Note: the PDK is modified. The flow below ran on IHP SG13G2 with a modified .lib file, in which the cells' delays, pin capacitances and power were randomly rescaled. The results are therefore not those of the original IHP SG13G2. The other PDK files (.lef, .gds, wire RC) are unchanged.

<file path="config.mk">
export PLATFORM = ihp-sg13g2
export DESIGN_NAME = uart_rx_framed
export DESIGN_NICKNAME = d
export VERILOG_FILES = /design/src/rtl/uart_pkg.sv /design/src/rtl/uart_bit_sampler.sv /design/src/rtl/uart_rx_framed.sv
export SDC_FILE = /design/constraint.sdc
export NUM_CORES = 1
export LEC_CHECK = 0
export BUFFER_PORTS_ARGS = -buffer_cell sg13g2_buf_4
export CAP_MARGIN = 10
export CORE_MARGIN = 20
export CORE_UTILIZATION = 40
export DETAILED_ROUTE_END_ITERATION = 7
export LIB_FILES = /design/modified/sg13g2_stdcell_typ_1p20V_25C.lib
export PLACE_DENSITY_LB_ADDON = 0.12
export SYNTH_ARGS = -nofsm -noshare
export SYNTH_HDL_FRONTEND = slang
export SYNTH_SLANG_ARGS = --single-unit
</file>
<file path="constraint.sdc">
create_clock -name clk -period 1.35 [get_ports clk]
set_input_delay 0.2025 -clock clk [delete_from_list [all_inputs] [get_ports clk]]
set_output_delay 0.2025 -clock clk [all_outputs]
set_load 0.02 [all_outputs]
</file>
<file path="src/rtl/uart_pkg.sv">
// Shared UART definitions: receiver FSM state encoding, parity modes and the
// 3-sample majority helper used by the bit sampler.
package uart_pkg;

   typedef enum logic [2:0] {
      ST_IDLE,
      ST_START,
      ST_DATA,
      ST_PARITY,
      ST_STOP
   } uart_state_t;

   localparam int PARITY_NONE = 0;
   localparam int PARITY_EVEN = 1;
   localparam int PARITY_ODD  = 2;

   function automatic logic maj3(input logic a, input logic b, input logic c);
      return (a & b) | (a & c) | (b & c);
   endfunction

endpackage

</file>
<file path="src/rtl/uart_bit_sampler.sv">
// Bit timer for the UART receiver: counts clocks within a bit, takes three
// samples around mid-bit and reports the majority at the decision point.
module uart_bit_sampler #(
   parameter int CLKS_PER_BIT = 868
) (
   input  logic clk,
   input  logic reset,
   input  logic rxs,
   input  logic restart,
   output logic bit_tick,
   output logic bit_val,
   output logic bit_end
);
   import uart_pkg::*;

   localparam int CW = $clog2(CLKS_PER_BIT);
   localparam int H  = CLKS_PER_BIT / 2;

   localparam logic [CW-1:0] CNT_PRE  = CW'(H - 1);
   localparam logic [CW-1:0] CNT_MID  = CW'(H);
   localparam logic [CW-1:0] CNT_DEC  = CW'(H + 1);
   localparam logic [CW-1:0] CNT_LAST = CW'(CLKS_PER_BIT - 1);

   logic [CW-1:0] cnt;
   logic          s_pre;
   logic          s_mid;

   always_ff @(posedge clk or posedge reset) begin
      if (reset) begin
         cnt   <= '0;
         s_pre <= 1'b1;
         s_mid <= 1'b1;
      end else begin
         if (restart || cnt == CNT_LAST) begin
            cnt <= '0;
         end else begin
            cnt <= cnt + 1'b1;
         end
         if (!restart && cnt == CNT_PRE) begin
            s_pre <= rxs;
         end
         if (!restart && cnt == CNT_MID) begin
            s_mid <= rxs;
         end
      end
   end

   // Third sample is the live synchronised line at the decision cycle.
   always_comb begin
      bit_tick = !restart && (cnt == CNT_DEC);
      bit_end  = !restart && (cnt == CNT_LAST);
      bit_val  = maj3(s_pre, s_mid, rxs);
   end

endmodule

</file>
<file path="src/rtl/uart_rx_framed.sv">
// Parametrised UART receiver: configurable data width, parity and stop bits,
// per-frame status flags and a valid/ready output register with overrun pulse.
module uart_rx_framed #(
   parameter int CLKS_PER_BIT = 868,
   parameter int DATA_BITS    = 8,
   parameter int PARITY       = 0,
   parameter int STOP_BITS    = 1
) (
   input  logic                 clk,
   input  logic                 reset,
   input  logic                 i_rx,
   output logic                 o_valid,
   input  logic                 i_ready,
   output logic [DATA_BITS-1:0] o_data,
   output logic                 o_parity_err,
   output logic                 o_frame_err,
   output logic                 o_break,
   output logic                 o_overrun
);
   import uart_pkg::*;

   localparam int             BW         = $clog2(DATA_BITS);
   localparam logic [BW-1:0]  LAST_BIT   = BW'(DATA_BITS - 1);
   localparam logic           HAS_PARITY = (PARITY != PARITY_NONE);
   localparam logic           TWO_STOPS  = (STOP_BITS == 2);

   logic rx_meta;
   logic rxs;

   always_ff @(posedge clk or posedge reset) begin
      if (reset) begin
         rx_meta <= 1'b1;
         rxs     <= 1'b1;
      end else begin
         rx_meta <= i_rx;
         rxs     <= rx_meta;
      end
   end

   uart_state_t state;
   uart_state_t state_nx;
   logic        restart;
   logic        bit_tick;
   logic        bit_val;
   logic        bit_end;
   logic        done;

   logic [DATA_BITS-1:0] shreg;
   logic [BW-1:0]        bit_idx;
   logic                 stop_idx;
   logic                 par_acc;
   logic                 pbit;
   logic                 par_err;
   logic                 frame_err;
   logic                 stop1;
   logic                 last_stop;
   logic                 first_stop;
   logic                 fe_now;
   logic                 brk_now;

   uart_bit_sampler #(
      .CLKS_PER_BIT (CLKS_PER_BIT)
   ) u_sampler (
      .clk      (clk),
      .reset    (reset),
      .rxs      (rxs),
      .restart  (restart),
      .bit_tick (bit_tick),
      .bit_val  (bit_val),
      .bit_end  (bit_end)
   );

   always_ff @(posedge clk or posedge reset) begin
      if (reset) begin
         state <= ST_IDLE;
      end else begin
         state <= state_nx;
      end
   end

   // Leaving STOP at the decision cycle lets IDLE catch a start edge that
   // arrives before the nominal end of the last stop bit.
   always_comb begin
      state_nx  = state;
      done      = 1'b0;
      restart   = (state == ST_IDLE);
      last_stop = !TWO_STOPS || stop_idx;
      case (state)
         ST_IDLE: begin
            if (!rxs) begin
               state_nx = ST_START;
            end
         end
         ST_START: begin
            if (bit_tick && bit_val) begin
               state_nx = ST_IDLE;
            end else if (bit_end) begin
               state_nx = ST_DATA;
            end
         end
         ST_DATA: begin
            if (bit_end && bit_idx == LAST_BIT) begin
               state_nx = HAS_PARITY ? ST_PARITY : ST_STOP;
            end
         end
         ST_PARITY: begin
            if (bit_end) begin
               state_nx = ST_STOP;
            end
         end
         ST_STOP: begin
            if (bit_tick && last_stop) begin
               state_nx = ST_IDLE;
               done     = 1'b1;
            end
         end
         default: state_nx = ST_IDLE;
      endcase
   end

   always_ff @(posedge clk or posedge reset) begin
      if (reset) begin
         shreg     <= '0;
         bit_idx   <= '0;
         stop_idx  <= 1'b0;
         par_acc   <= 1'b0;
         pbit      <= 1'b0;
         par_err   <= 1'b0;
         frame_err <= 1'b0;
         stop1     <= 1'b1;
      end else begin
         case (state)
            ST_IDLE: begin
               bit_idx   <= '0;
               stop_idx  <= 1'b0;
               par_acc   <= 1'b0;
               pbit      <= 1'b0;
               par_err   <= 1'b0;
               frame_err <= 1'b0;
            end
            ST_DATA: begin
               if (bit_tick) begin
                  shreg   <= {bit_val, shreg[DATA_BITS-1:1]};
                  par_acc <= par_acc ^ bit_val;
               end
               if (bit_end) begin
                  bit_idx <= bit_idx + 1'b1;
               end
            end
            ST_PARITY: begin
               if (bit_tick) begin
                  pbit    <= bit_val;
                  par_err <= (PARITY == PARITY_ODD) ? ~(par_acc ^ bit_val)
                                                    : (par_acc ^ bit_val);
               end
            end
            ST_STOP: begin
               if (bit_tick) begin
                  if (!bit_val) begin
                     frame_err <= 1'b1;
                  end
                  if (!stop_idx) begin
                     stop1 <= bit_val;
                  end
               end
               if (bit_end) begin
                  stop_idx <= 1'b1;
               end
            end
            default: ;
         endcase
      end
   end

   // Status for the completing frame includes the stop vote being decided now.
   always_comb begin
      fe_now     = frame_err | ~bit_val;
      first_stop = stop_idx ? stop1 : bit_val;
      brk_now    = (shreg == '0) && !(HAS_PARITY && pbit) && !first_stop;
   end

   always_ff @(posedge clk or posedge reset) begin
      if (reset) begin
         o_valid      <= 1'b0;
         o_data       <= '0;
         o_parity_err <= 1'b0;
         o_frame_err  <= 1'b0;
         o_break      <= 1'b0;
         o_overrun    <= 1'b0;
      end else begin
         o_overrun <= 1'b0;
         if (done && (!o_valid || i_ready)) begin
            o_valid      <= 1'b1;
            o_data       <= shreg;
            o_parity_err <= par_err;
            o_frame_err  <= fe_now;
            o_break      <= brk_now;
         end else begin
            if (done) begin
               o_overrun <= 1'b1;
            end
            if (o_valid && i_ready) begin
               o_valid <= 1'b0;
            end
         end
      end
   end

endmodule

</file>
<file path="ihp-sg13g2_excerpts/config.mk">
# Excerpt of ihp-sg13g2/config.mk
# A value set with ?= is a default, which the design's own settings replace.
export DONT_USE_CELLS += \
sg13g2_lgcp_1 \
sg13g2_sighold \
sg13g2_slgcp_1 \
sg13g2_dfrbp_2
export CORE_MARGIN ?= 17.5
export PLACE_DENSITY ?= 0.65
export MIN_ROUTING_LAYER    ?= Metal2
export MAX_ROUTING_LAYER    ?= Metal5
</file>
<file path="ihp-sg13g2_excerpts/tech.lef">
# Excerpt of ihp-sg13g2/lef/sg13g2_tech.lef
LAYER Metal2
  TYPE ROUTING ;
  DIRECTION VERTICAL ;
  PITCH 0.48 ;
  WIDTH 0.20 ;
END Metal2
LAYER Metal3
  TYPE ROUTING ;
  DIRECTION HORIZONTAL ;
  PITCH 0.42 ;
  WIDTH 0.20 ;
END Metal3
LAYER Metal4
  TYPE ROUTING ;
  DIRECTION VERTICAL ;
  PITCH 0.48 ;
  WIDTH 0.20 ;
END Metal4
LAYER Metal5
  TYPE ROUTING ;
  DIRECTION HORIZONTAL ;
  PITCH 0.42 ;
  WIDTH 0.20 ;
END Metal5
# Excerpt of ihp-sg13g2/lef/sg13g2_stdcell.lef
SITE CoreSite
  CLASS CORE ;
  SIZE 0.48 BY 3.78 ;
END CoreSite
</file>
<file path="ihp-sg13g2_excerpts/setRC.tcl">
# Excerpt of ihp-sg13g2/setRC.tcl
# kohm/um and pF/um, for estimates until the routed wires are extracted.
set_layer_rc -layer Metal2 -resistance 2.53519E-03 -capacitance 1.69121E-04
set_layer_rc -layer Metal3 -resistance 1.54329E-03 -capacitance 1.82832E-04
set_layer_rc -layer Metal4 -resistance 6.31424E-04 -capacitance 1.66454E-04
set_layer_rc -layer Metal5 -resistance 6.84051E-04 -capacitance 8.57431E-05
set_wire_rc -signal -resistance 2.07259E-03 -capacitance 1.73072E-04
set_wire_rc -clock -resistance 2.48603E-03 -capacitance 1.44812E-04
</file>
<file path="ihp-sg13g2_excerpts/modified/cells.lib">
/* Modified .lib (not the original IHP SG13G2 values) */
/* Excerpt of the modified library that the flow read. It holds, for a selection of cell families,
   the type with the most instances after synthesis. Some cells of the worst setup path after layout
   are included. Delay tables are given for some arcs of that path, cut to the rows and columns near
   its slews and loads. Of an arc's conditions, only those that set its delay on the path are kept.
   Further tables are examples, with their first few index points only. Everything else is left out.
   */
/* /design/modified/sg13g2_stdcell_typ_1p20V_25C.lib (modified) */
library (sg13g2_stdcell_typ_1p20V_25C) {
  delay_model : table_lookup;
  capacitive_load_unit (1,pf);
  leakage_power_unit : "1pW";
  time_unit : "1ns";
  voltage_unit : "1V";
  nom_voltage : 1.2;
  power_lut_template (POWER_7x7ds1) {
    variable_1 : input_transition_time;
    variable_2 : total_output_net_capacitance;
  }
  lu_table_template (TIMING_DELAY_7x7ds1) {
    variable_1 : input_net_transition;
    variable_2 : total_output_net_capacitance;
  }
  power_lut_template (passive_POWER_7x1ds1) {
    variable_1 : input_transition_time;
  }
  cell (sg13g2_a21oi_1) {
    area : 9.072;
    cell_leakage_power : 122.49;
    pin (Y) {
      direction : "output";
      function : "!((A1*A2)+B1)";
      timing () {
        related_pin : "A1";
        timing_sense : negative_unate;
        timing_type : combinational;
        cell_rise (TIMING_DELAY_7x7ds1) {
          index_1 ("0.0186, 0.0966");
          index_2 ("0.001, 0.0234");
          values ( \
            "0.0225169, 0.0857774", \
            "0.0348709, 0.101358" \
          );
        }
      }
    }
    pin (A1) {
      direction : "input";
      capacitance : 0.00388796;
    }
    pin (A2) {
      direction : "input";
      capacitance : 0.00393384;
    }
    pin (B1) {
      direction : "input";
      capacitance : 0.00371299;
    }
  }
  cell (sg13g2_and2_1) {
    area : 9.072;
    cell_leakage_power : 192.654;
    pin (X) {
      direction : "output";
      function : "(A*B)";
    }
    pin (A) {
      direction : "input";
      capacitance : 0.0032799;
    }
    pin (B) {
      direction : "input";
      capacitance : 0.00327159;
    }
  }
  cell (sg13g2_and4_1) {
    area : 14.5152;
    pin (X) {
      direction : "output";
      function : "(A*B*C*D)";
      timing () {
        related_pin : "A";
        timing_sense : positive_unate;
        timing_type : combinational;
        cell_rise (TIMING_DELAY_7x7ds1) {
          index_1 ("0.174, 0.3294");
          index_2 ("0.001, 0.0234, 0.039");
          values ( \
            "0.0960022, 0.14415, 0.17025", \
            "0.117142, 0.166438, 0.19267" \
          );
        }
      }
    }
    pin (A) {
      direction : "input";
      capacitance : 0.003057;
    }
    pin (B) {
      direction : "input";
      capacitance : 0.00321957;
    }
    pin (C) {
      direction : "input";
      capacitance : 0.00321364;
    }
    pin (D) {
      direction : "input";
      capacitance : 0.0032239;
    }
  }
  cell (sg13g2_buf_1) {
    area : 7.2576;
    pin (X) {
      direction : "output";
      function : "A";
      timing () {
        related_pin : "A";
        timing_sense : positive_unate;
        timing_type : combinational;
        cell_rise (TIMING_DELAY_7x7ds1) {
          index_1 ("0.0186, 0.0966, 0.174");
          index_2 ("0.039, 0.0648");
          values ( \
            "0.0778566, 0.113101", \
            "0.0945087, 0.129698", \
            "0.105028, 0.140277" \
          );
        }
      }
    }
    pin (A) {
      direction : "input";
      capacitance : 0.00210495;
    }
  }
  cell (sg13g2_buf_2) {
    area : 9.072;
    cell_leakage_power : 134.343;
    pin (X) {
      direction : "output";
      function : "A";
    }
    pin (A) {
      direction : "input";
      capacitance : 0.00243591;
    }
  }
  cell (sg13g2_dfrbpq_1) {
    area : 48.9888;
    cell_leakage_power : 541.147;
    pin (Q) {
      direction : "output";
      function : "IQ";
      timing () {
        related_pin : "CLK";
        timing_sense : non_unate;
        timing_type : rising_edge;
        cell_fall (TIMING_DELAY_7x7ds1) {
          index_1 ("0.0186, 0.0966, 0.174");
          index_2 ("0.001, 0.0234");
          values ( \
            "0.0786854, 0.10665", \
            "0.0978659, 0.125895", \
            "0.11076, 0.138775" \
          );
        }
      }
    }
    pin (CLK) {
      direction : "input";
      capacitance : 0.00288047;
      internal_power () {
        rise_power (passive_POWER_7x1ds1) {
          index_1 ("0.0186, 0.0966");
          values ( \
            "0.0114887, 0.0110869" \
          );
        }
      }
    }
    pin (D) {
      direction : "input";
      capacitance : 0.0014764;
    }
    pin (RESET_B) {
      direction : "input";
      capacitance : 0.00529013;
    }
    ff (IQ,IQN) {
      clear : "RESET_B'";
      clocked_on : "CLK";
      next_state : "D";
    }
  }
  cell (sg13g2_inv_1) {
    area : 5.4432;
    cell_leakage_power : 88.8345;
    pin (Y) {
      direction : "output";
      function : "!(A)";
      timing () {
        related_pin : "A";
        timing_sense : negative_unate;
        timing_type : combinational;
        cell_rise (TIMING_DELAY_7x7ds1) {
          index_1 ("0.0186, 0.0966, 0.174");
          index_2 ("0.001, 0.0234");
          values ( \
            "0.0172743, 0.0713134", \
            "0.0334601, 0.106998", \
            "0.0415458, 0.135265" \
          );
        }
      }
    }
    pin (A) {
      direction : "input";
      capacitance : 0.00346961;
    }
  }
  cell (sg13g2_mux2_1) {
    area : 18.144;
    cell_leakage_power : 165.047;
    pin (X) {
      direction : "output";
      function : "(!S*A0)+(S*A1)";
      timing () {
        related_pin : "A0";
        timing_sense : positive_unate;
        timing_type : combinational;
        cell_rise (TIMING_DELAY_7x7ds1) {
          index_1 ("0.0186, 0.0966");
          index_2 ("0.001, 0.0234");
          values ( \
            "0.0412141, 0.0780547", \
            "0.0597405, 0.0967547" \
          );
        }
      }
      internal_power () {
        related_pin : "S";
        rise_power (POWER_7x7ds1) {
          index_1 ("0.0186, 0.0966");
          index_2 ("0.001, 0.0234, 0.039");
          values ( \
            "0.0109829, 0.0114434, 0.0114767", \
            "0.0108724, 0.0113095, 0.0113802" \
          );
        }
      }
    }
    pin (A0) {
      direction : "input";
      capacitance : 0.00305861;
    }
    pin (A1) {
      direction : "input";
      capacitance : 0.00317307;
    }
    pin (S) {
      direction : "input";
      capacitance : 0.00555534;
    }
  }
  cell (sg13g2_nand2_1) {
    area : 7.2576;
    cell_leakage_power : 78.8082;
    pin (Y) {
      direction : "output";
      function : "!(A*B)";
    }
    pin (A) {
      direction : "input";
      capacitance : 0.00360741;
    }
    pin (B) {
      direction : "input";
      capacitance : 0.00372265;
    }
  }
  cell (sg13g2_nand2b_2) {
    area : 14.5152;
    pin (Y) {
      direction : "output";
      function : "!(!A_N*B)";
      timing () {
        related_pin : "A_N";
        timing_sense : positive_unate;
        timing_type : combinational;
        cell_fall (TIMING_DELAY_7x7ds1) {
          index_1 ("0.0186, 0.0966");
          index_2 ("0.001, 0.0468");
          values ( \
            "0.0707394, 0.158116", \
            "0.102805, 0.19037" \
          );
        }
      }
    }
    pin (A_N) {
      direction : "input";
      capacitance : 0.0027496;
    }
    pin (B) {
      direction : "input";
      capacitance : 0.00701958;
    }
  }
  cell (sg13g2_nor2_1) {
    area : 7.2576;
    cell_leakage_power : 86.2404;
    pin (Y) {
      direction : "output";
      function : "!(A+B)";
      internal_power () {
        related_pin : "B";
        rise_power (POWER_7x7ds1) {
          index_1 ("0.0186, 0.0966, 0.174");
          index_2 ("0.001, 0.0234");
          values ( \
            "0.00188939, 0.00224278", \
            "0.00181883, 0.00202853", \
            "0.00194916, 0.00200982" \
          );
        }
      }
    }
    pin (A) {
      direction : "input";
      capacitance : 0.0031319;
    }
    pin (B) {
      direction : "input";
      capacitance : 0.00300663;
    }
  }
  cell (sg13g2_nor4_2) {
    area : 21.7728;
    pin (Y) {
      direction : "output";
      function : "!(A+B+C+D)";
      timing () {
        related_pin : "A";
        timing_sense : negative_unate;
        timing_type : combinational;
        cell_rise (TIMING_DELAY_7x7ds1) {
          index_1 ("0.0186, 0.0966");
          index_2 ("0.001, 0.0468, 0.078");
          values ( \
            "0.0945234, 0.328197, 0.48492", \
            "0.116161, 0.350302, 0.507588" \
          );
        }
      }
    }
    pin (A) {
      direction : "input";
      capacitance : 0.00593165;
    }
    pin (B) {
      direction : "input";
      capacitance : 0.00588867;
    }
    pin (C) {
      direction : "input";
      capacitance : 0.00584222;
    }
    pin (D) {
      direction : "input";
      capacitance : 0.00569999;
    }
  }
  cell (sg13g2_o21ai_1) {
    area : 9.072;
    cell_leakage_power : 170.964;
    pin (Y) {
      direction : "output";
      function : "!((A1+A2)*B1)";
      timing () {
        related_pin : "B1";
        timing_sense : negative_unate;
        timing_type : combinational;
        when : "(!A1 * A2)";
        cell_rise (TIMING_DELAY_7x7ds1) {
          index_1 ("0.0186, 0.0966, 0.174");
          index_2 ("0.001, 0.0234, 0.039");
          values ( \
            "0.0188721, 0.0747814, 0.112429", \
            "0.0359942, 0.106024, 0.14449", \
            "0.0450089, 0.132084, 0.173701" \
          );
        }
      }
    }
    pin (A1) {
      direction : "input";
      capacitance : 0.00300068;
    }
    pin (A2) {
      direction : "input";
      capacitance : 0.00297313;
    }
    pin (B1) {
      direction : "input";
      capacitance : 0.00285657;
    }
  }
  cell (sg13g2_or2_1) {
    area : 9.072;
    cell_leakage_power : 134.427;
    pin (X) {
      direction : "output";
      function : "(A+B)";
      timing () {
        related_pin : "A";
        timing_sense : positive_unate;
        timing_type : combinational;
        cell_rise (TIMING_DELAY_7x7ds1) {
          index_1 ("0.0186, 0.0966");
          index_2 ("0.001, 0.0234, 0.039");
          values ( \
            "0.030438, 0.0660641, 0.089518", \
            "0.0505064, 0.0864151, 0.109898" \
          );
        }
      }
    }
    pin (A) {
      direction : "input";
      capacitance : 0.00261688;
    }
    pin (B) {
      direction : "input";
      capacitance : 0.00243495;
    }
  }
  cell (sg13g2_xor2_1) {
    area : 14.5152;
    cell_leakage_power : 134.916;
    pin (X) {
      direction : "output";
      function : "(A^B)";
      timing () {
        related_pin : "A";
        timing_sense : non_unate;
        timing_type : combinational;
        cell_rise (TIMING_DELAY_7x7ds1) {
          index_1 ("0.0186, 0.0966, 0.174");
          index_2 ("0.001, 0.0234, 0.039");
          values ( \
            "0.0399338, 0.129654, 0.191102", \
            "0.0593909, 0.152162, 0.21381", \
            "0.071298, 0.171108, 0.233273" \
          );
        }
      }
    }
    pin (A) {
      direction : "input";
      capacitance : 0.00505584;
    }
    pin (B) {
      direction : "input";
      capacitance : 0.00451934;
    }
  }
}
</file>
The following results are with the modified .lib, not the original.
After elaboration in Yosys (flattened, before gate mapping). Index checks and enable logic that the tools add are counted.

Register bits: 46. Latch bits: 0. Bits in writable memories: 0. Bits in read-only memories: 0. Input port bits: 4. Output and inout port bits: 13. Word-level logic and storage cells: 101. Memories kept: 0.

$add $sub $neg: 2. Multipliers: 0. Divide/modulo/power cells: 0. Magnitude comparators: 0. Equality and inequality tests: 19. Shift-type cells: 0. Muxes and demuxes: 25. Bitwise logic cells: 8. Reduce and logical (&&, ||, !) cells: 28.

Operator list (count): 10-bit by 9-bit == test with 1-bit output, second input constant (3); 3-bit two-way mux (7); 2-bit inequality test, second input constant (9); 3-bit case mux with 5 select lines (1); 2-bit AND reduction (6); 1-bit two-way mux (11); 10-bit by 1-bit adder with 10-bit output, second input constant (1); 10-bit == test, second input constant (1); 10-bit two-way mux (1); 1-bit logical AND (9); 8-bit zero test (1); 1-bit case mux with 2 select lines (4); 2-bit nonzero test (4); 3-bit by 2-bit == test with 1-bit output, second input constant (2); 3-bit == test, second input constant (2); 3-bit case mux with 2 select lines (1); 5-bit AND reduction (1); 3-bit by 1-bit adder with 3-bit output, second input constant (1); 1-bit AND (3); 3-bit by 1-bit == test with 1-bit output, second input constant (1); 1-bit zero test (3); 3-bit zero test (1); 3-bit inequality test, second input constant (1); 1-bit bitwise OR (3); 4 further kinds (5).

Logic depth before layout (Yosys ltp).
Depth after elaboration: 7. Mapped depth: 6. Mapped depth without buffers: 5.

Cells and area by module. From an unflattened synthesis, not the netlist that was laid out.

Cells, all modules: 193. Area total of the unflattened synthesis: 3781.1 um^2.

Modules (own cells, without submodules): uart_rx_framed (instances 1, cells each 131, area each 2676.2 um^2, sequential area each 1665.6 um^2); uart_bit_sampler (instances 1, cells each 62, area each 1105.0 um^2, sequential area each 587.9 um^2).

Least setup slack after synthesis. No wires, ideal clock.

Path type: reg2reg. Start point: register u_sampler.cnt[2]. End point: register stop1. Library setup time: 0.059 ns. Data arrival time: 0.707 ns. Data required time: 1.291 ns. Path slack: 0.583 ns. Stages on the path, launching flop included: 6. Buffers on the path: 0. Period minus slack after synthesis: 0.767 ns. Cells stage by stage: dfrbpq_1 > nand2b_2 > nor4_2 > nand3_1 > nor2_2 > mux2_1.

Longest elaborated chain between the ends: 3.

Ends and longest elaborated chain: start, declared (RTL line uart_bit_sampler.sv:24) `logic [CW-1:0] cnt;`; start signal, assigned (RTL line uart_bit_sampler.sv:37) `cnt <= cnt + 1'b1;`; 10-bit by 9-bit == test with 1-bit output (RTL line uart_bit_sampler.sv:50) `bit_tick = !restart && (cnt == CNT_DEC);`; 1-bit logical AND (RTL line uart_bit_sampler.sv:50); 2-bit AND reduction (no line); end signal, assigned (RTL line uart_rx_framed.sv:163) `stop1 <= bit_val;`; end, declared (RTL line uart_rx_framed.sv:55) `logic stop1;`.

Every way passes these cells. A chain may end at the register's enable or synchronous reset.

Worst setup path after layout.
Start point: register u_sampler.cnt[2]. End point: register o_break.

Longest elaborated chain between the ends: 5.

Ends and longest elaborated chain: 10-bit by 9-bit == test with 1-bit output (RTL line uart_bit_sampler.sv:50); 1-bit logical AND (RTL line uart_bit_sampler.sv:50); 1-bit two-way mux (RTL line uart_rx_framed.sv:112) `if (bit_tick && last_stop) begin`; 1-bit two-way mux (RTL line uart_rx_framed.sv:88) `case (state)`; 1-bit logical AND (RTL line uart_rx_framed.sv:192) `if (done && (!o_valid || i_ready)) begin`; end signal, assigned (RTL line uart_rx_framed.sv:197) `o_break <= brk_now;`; end, declared (RTL line uart_rx_framed.sv:17) `output logic o_break,`.

Every way passes these cells.

Cells and area after synthesis, for the excerpt's cell types.
Cells by type: dfrbpq_1 (count 46, area 2253.5 um^2); mux2_1 (count 20, area 362.9 um^2); nor2_1 (count 20, area 145.2 um^2); nand2_1 (count 16, area 116.1 um^2); inv_1 (count 11, area 59.9 um^2); o21ai_1 (count 8, area 72.6 um^2); a21oi_1 (count 6, area 54.4 um^2); xor2_1 (count 5, area 72.6 um^2); and2_1 (count 5, area 45.4 um^2); and4_1 (count 2, area 29.0 um^2); nand2b_2 (count 2, area 29.0 um^2); buf_2 (count 2, area 18.1 um^2); buf_1 (count 2, area 14.5 um^2); nor4_2 (count 1, area 21.8 um^2); or2_1 (count 1, area 9.1 um^2); types not in the excerpt (12) (count 40, area 431.8 um^2); all cells (count 187, area 3735.8 um^2).

Cell delays on the worst setup path of the routed design. Loads are pin plus wire capacitance. Wire resistance can move a delay away from a plain table lookup.

Path type: reg2reg. Clock arrival at the launching flip-flop: 0.1051 ns.

Arcs: dfrbpq_1 (pins CLK -> Q, edge in and out rise -> fall, input wire delay 0.0000 ns, input transition 0.0220 ns, fanout 4, load 0.0183 pF, cell delay 0.1010 ns, arrival at the output 0.2062 ns); nand2b_2 (pins A_N -> Y, edge in and out fall -> fall, input wire delay 0.0000 ns, input transition 0.0326 ns, fanout 2, load 0.0112 pF, cell delay 0.0958 ns, arrival at the output 0.3020 ns); nor4_2 (pins A -> Y, edge in and out fall -> rise, input wire delay 0.0001 ns, input transition 0.0407 ns, fanout 4, load 0.0193 pF, cell delay 0.1940 ns, arrival at the output 0.4961 ns); and4_1 (pins A -> X, edge in and out rise -> rise, input wire delay 0.0004 ns, input transition 0.1817 ns, fanout 6, load 0.0302 pF, cell delay 0.1564 ns, arrival at the output 0.6529 ns); buf_1 (pins A -> X, edge in and out rise -> rise, input wire delay 0.0004 ns, input transition 0.0801 ns, fanout 8, load 0.0496 pF, cell delay 0.1050 ns, arrival at the output 0.7583 ns); nand4_1 (pins A -> Y, edge in and out rise -> fall, input wire delay 0.0004 ns, input transition 0.1013 ns, fanout 1, load 0.0041 pF, cell delay 0.0929 ns, arrival at the output 0.8516 ns); o21ai_1 (pins B1 -> Y, edge in and out fall -> rise, input wire delay 0.0000 ns, input transition 0.0777 ns, fanout 1, load 0.0022 pF, cell delay 0.0355 ns, arrival at the output 0.8872 ns).

Data arrival time: 0.8872 ns. Data required time: 1.3915 ns. Path slack: 0.5043 ns.

The following results are with the modified .lib, not the original.
==> tab_implementation.tex <==
\begin{tabular}{lr}
\hline
Metric & Value \\
\hline
\multicolumn{2}{l}{\textbf{STA}} \\
\quad Final critical-path setup slack & 0.504 ns \\
\quad Setup TNS after final layout & 0 ns \\
\quad Actual slew at the worst max-slew pin & 0.205 ns \\
\quad Time the worst path needs with I/O delays and setup & 0.846 ns \\
\quad Unrepaired setup endpoints after global routing & false \\
\quad Number of max-fanout violations in the final report & 0 \\
\quad Part of the cycle the worst path needs & 62.6\% \\
\quad Worst slew slack as a fraction of its limit & 91.8\% \\
\quad Hold Vio Cnt, Final & 0 \\
\quad Number of setup violations in the final report & 0 \\
\quad Slew Viols, Final & 0 \\
\quad Setup clock skew after layout & 0.00261 ns \\
\quad Timing-limited maximum frequency & 1.18 GHz \\
\multicolumn{2}{l}{\textbf{Clock tree}} \\
\quad Number of CTS-inserted buffers & 9 \\
\quad Worst skew pair latency & 0.11 ns \\
\quad Hold Buf Count CTS & 0 \\
\quad Clock tree from TritonCTS & built \\
\quad CTS sink count & 46 \\
\quad Clock edge transition at the registers on the reported setup and hold paths & 0.02 ns \\
\quad Number of buffers inserted to repair setup after CTS & 0 \\
\quad CTS H-Tree Depth & 3 \\
\quad Number of gates given a new drive strength after cts & 0 \\
\quad Maximum root-to-sink buffer count & 2 \\
\quad Cell at the root of the clock tree & sg13g2\_buf\_4 \\
\multicolumn{2}{l}{\textbf{Place}} \\
\quad Worst setup slack after placement & 0.506 ns \\
\quad Routability-driven placement congestion ratio & 0.458 \\
\quad Count of input and output buffers & 16 \\
\quad HPWL after detailed placement & 4240 um \\
\multicolumn{2}{l}{\textbf{Hold path}} \\
\quad Hold Crit Depth & 0 \\
\quad Worst Hold Launch & rx\_meta \\
\quad Hold path endpoint & rxs \\
\quad Class of the worst hold path & reg -> reg \\
\multicolumn{2}{l}{\textbf{Floorplanning}} \\
\quad Vertical die dimension & 137 um \\
\quad Overall die area & 18,700 sq um \\
\quad \# Taps & 0 \\
\quad Area inside the core boundary & 8750 sq um \\
\quad Number of ports placed on the die boundary & 17 \\
\quad Starting Density & 42.7\% \\
\quad Overall die width & 137 um \\
\quad Number of cell rows & 24 \\
\multicolumn{2}{l}{\textbf{Routing}} \\
\quad DR iter-0 viols & 48 \\
\quad Pre-Repair DR Iteration Count & 4 \\
\quad DR DRC count & 0 \\
\quad Via/cell ratio & 6.48 \\
\quad Total number of vias & 1,431 \\
\quad Total Routed Length & 5670 um \\
\quad Antenna-violating nets left & 0 \\
\quad Average wire length per cell after detail routing & 25.7 um \\
\multicolumn{2}{l}{\textbf{Synthesis}} \\
\quad Netlist Area Pre-Place & 3740 sq um \\
\quad Total number of yosys warnings & 1 \\
\quad Post-synthesis cell type count & 27 \\
\quad Average instance area after synthesis & 20.0 sq um \\
\quad FF+latch count, synth & 46 \\
\quad Number of standard cells after synthesis & 187 \\
\quad Sequential area share after synthesis & 60.3\% \\
\quad Synthesized net count & 191 \\
\multicolumn{2}{l}{\textbf{Setup path}} \\
\quad Critical R2R Launch & u\_sampler.cnt[2] \\
\quad Endpoint type of the worst setup path & flip-flop \\
\quad Largest fanout on the critical path & 8 \\
\quad Number of cell instances on the worst register-to-register path & 6 \\
\quad Arrival @ worst endpoint & 0.89 ns \\
\quad Worst setup slack for register-to-register paths & 0.50 ns \\
\quad Critical path class & reg -> reg \\
\quad Required time at the endpoint of the critical path & 1.39 ns \\
\quad Startpoint class of the critical path & flip-flop \\
\quad Endpoint of the worst register-to-register path & o\_break \\
\multicolumn{2}{l}{\textbf{Global routing}} \\
\quad Residual overflow from global routing & 0 \\
\quad Metal2 demand-to-capacity share in global routing & 11.8\% \\
\quad Overall Global Routing Usage & 4.63\% \\
\quad Via count of the first global-routing pass & 1,526 \\
\quad Number of antenna violations at the first check in global routing & 0 \\
\quad Most used routing layer in global routing & Metal2 \\
\quad Wire length of the first global-routing pass & 9180 um \\
\quad Metal3 demand-to-capacity share in global routing & 7.04\% \\
\quad GR Metal4 Demand/Resource & 0.332\% \\
\quad Pin count of the biggest net entering global routing & 9 \\
\multicolumn{2}{l}{\textbf{Cells and area}} \\
\quad Number of nets in the final layout & 225 \\
\quad Antenna diodes & 0 \\
\quad Area growth from synthesis to final layout & 11.3\% \\
\quad Share of final-layout standard cells stronger than drive strength 1 & 14.0\% \\
\multicolumn{2}{l}{\textbf{Flow run}} \\
\quad Max\_cap viols & 0 \\
\multicolumn{2}{l}{\textbf{Power and ir drop}} \\
\quad Largest vdd supply drop & 0.00690 V \\
\quad Power density normalized to cell area & 658 nW/um\^{}2 \\
\quad Static leakage & 377 nW \\
\multicolumn{2}{l}{\textbf{Run status}} \\
\quad Run status & completed \\
\hline
\end{tabular}
==> critical path, stage by stage, from the launching register on <==
cell and delay [ns]:
sg13g2_dfrbpq_1 0.10, sg13g2_nand2b_2 0.10, sg13g2_nor4_2 0.19, sg13g2_and4_1 0.16, sg13g2_buf_1 0.11, sg13g2_nand4_1 0.09, sg13g2_o21ai_1 0.04
==> through the flow <==
stage          utilization [%]  hold slack (ns)  cells  area [sq um]  power, mW
4_1_cts                   47.5           0.0959    221          4160       2.76
2_1_floorplan                -           0.0925    187          3740       2.20
3_3_place_gp              45.9           0.0933    210          4020       2.24
3_5_place_dp              45.9           0.0928    210          4020       2.24
5_1_grt                   47.5           0.0965    221          4160       2.83
6_report                  47.5           0.0959    221          4160       2.74
==> placed cells by master, fill, tap and decap left out, types with 3 or more instances in the layout <==
cell type / n
sg13g2_a21oi_1: 6
sg13g2_and2_1: 5
sg13g2_buf_1: 11
sg13g2_buf_4: 25
sg13g2_dfrbpq_1: 46
sg13g2_inv_1: 13
sg13g2_mux2_1: 20
sg13g2_nand2_1: 16
sg13g2_nand2b_1: 6
sg13g2_nand3_1: 8
sg13g2_nand4_1: 8
sg13g2_nor2_1: 20
sg13g2_nor2b_1: 3
sg13g2_nor4_1: 3
sg13g2_o21ai_1: 8
sg13g2_xnor2_1: 4
sg13g2_xor2_1: 5
==> synth_stat cells <==
master,instances,area (sq um)
sg13g2_nor2b_1,3,27.2
sg13g2_nor3_1,1,9.07
sg13g2_o21ai_1,8,72.6
sg13g2_buf_1,2,14.5
sg13g2_nor2_2,2,21.8
sg13g2_a221oi_1,1,14.5
sg13g2_nand2_1,16,116
sg13g2_buf_2,2,18.1
sg13g2_nor2_1,20,145
sg13g2_a21o_1,2,25.4
sg13g2_nor3_2,1,16.3
sg13g2_nor4_2,1,21.8
sg13g2_xor2_1,5,72.6
sg13g2_or2_1,1,9.07
sg13g2_inv_1,11,59.9
sg13g2_and2_1,5,45.4
sg13g2_a21oi_1,6,54.4
sg13g2_nand2b_2,2,29.0
sg13g2_nand2b_1,6,54.4
sg13g2_dfrbpq_1,46,2250
sg13g2_nand4_1,8,87.1
sg13g2_nor4_1,3,32.7
sg13g2_xnor2_1,4,58.1
sg13g2_nand3b_1,1,12.7
sg13g2_mux2_1,20,363
sg13g2_and4_1,2,29.0
sg13g2_nand3_1,8,72.6
==> layout make-up <==
class / count / area [sq um]
clock buffer: 9 / 131
inverter: 11 / 59.9
sequential: 46 / 2250
fill: 502 / 4600
multi-input combinational: 126 / 1390
clock inverter: 2 / 10.9
timing repair buffer: 27 / 312
==> worst max-delay path by stage <==
stage / start / end / slack, ns / depth (start not counted)
floorplan: reset / bit_idx[0] / 0.40 / 1
global placement: u_sampler.cnt[2] / o_break / 0.53 / 6
detailed placement: u_sampler.cnt[2] / o_break / 0.51 / 6
CTS: u_sampler.cnt[2] / o_break / 0.50 / 6
global route: u_sampler.cnt[2] / o_break / 0.45 / 6
finish: u_sampler.cnt[2] / o_break / 0.50 / 6
==> layer usage <==
| metal | part of all wire [%] | wire length, um |
|---|---|---|
| Metal5 | 0 | 0 |
| Metal4 | 3.1 | 178 |
| Metal3 | 43 | 2440 |
| Metal2 | 54 | 3050 |
==> state kept, by name (all words and copies together) (netlist names), 3 cells and up <==
register / flops
bit_idx: 3
o_data: 8
shreg: 8
state: 3
u_sampler.cnt: 10
==> cell families after synthesis <==
logic type | count (synthesis) | share of synthesized area, %
mux | 20 | 9.71
compound gates | 17 | 4.47
buf+inv | 15 | 2.48
flops | 46 | 60.3
xor+xnor | 9 | 3.50
simple gates | 80 | 19.5
==> power breakdown <==
group / internal (mW) / switching (mW) / total, mW
Sequential: 2.02 / 0.0434 / 2.06
Combinational: 0.0690 / 0.101 / 0.170
Clock: 0.204 / 0.300 / 0.504
Note: power is estimated with default switching activity, not from simulation.
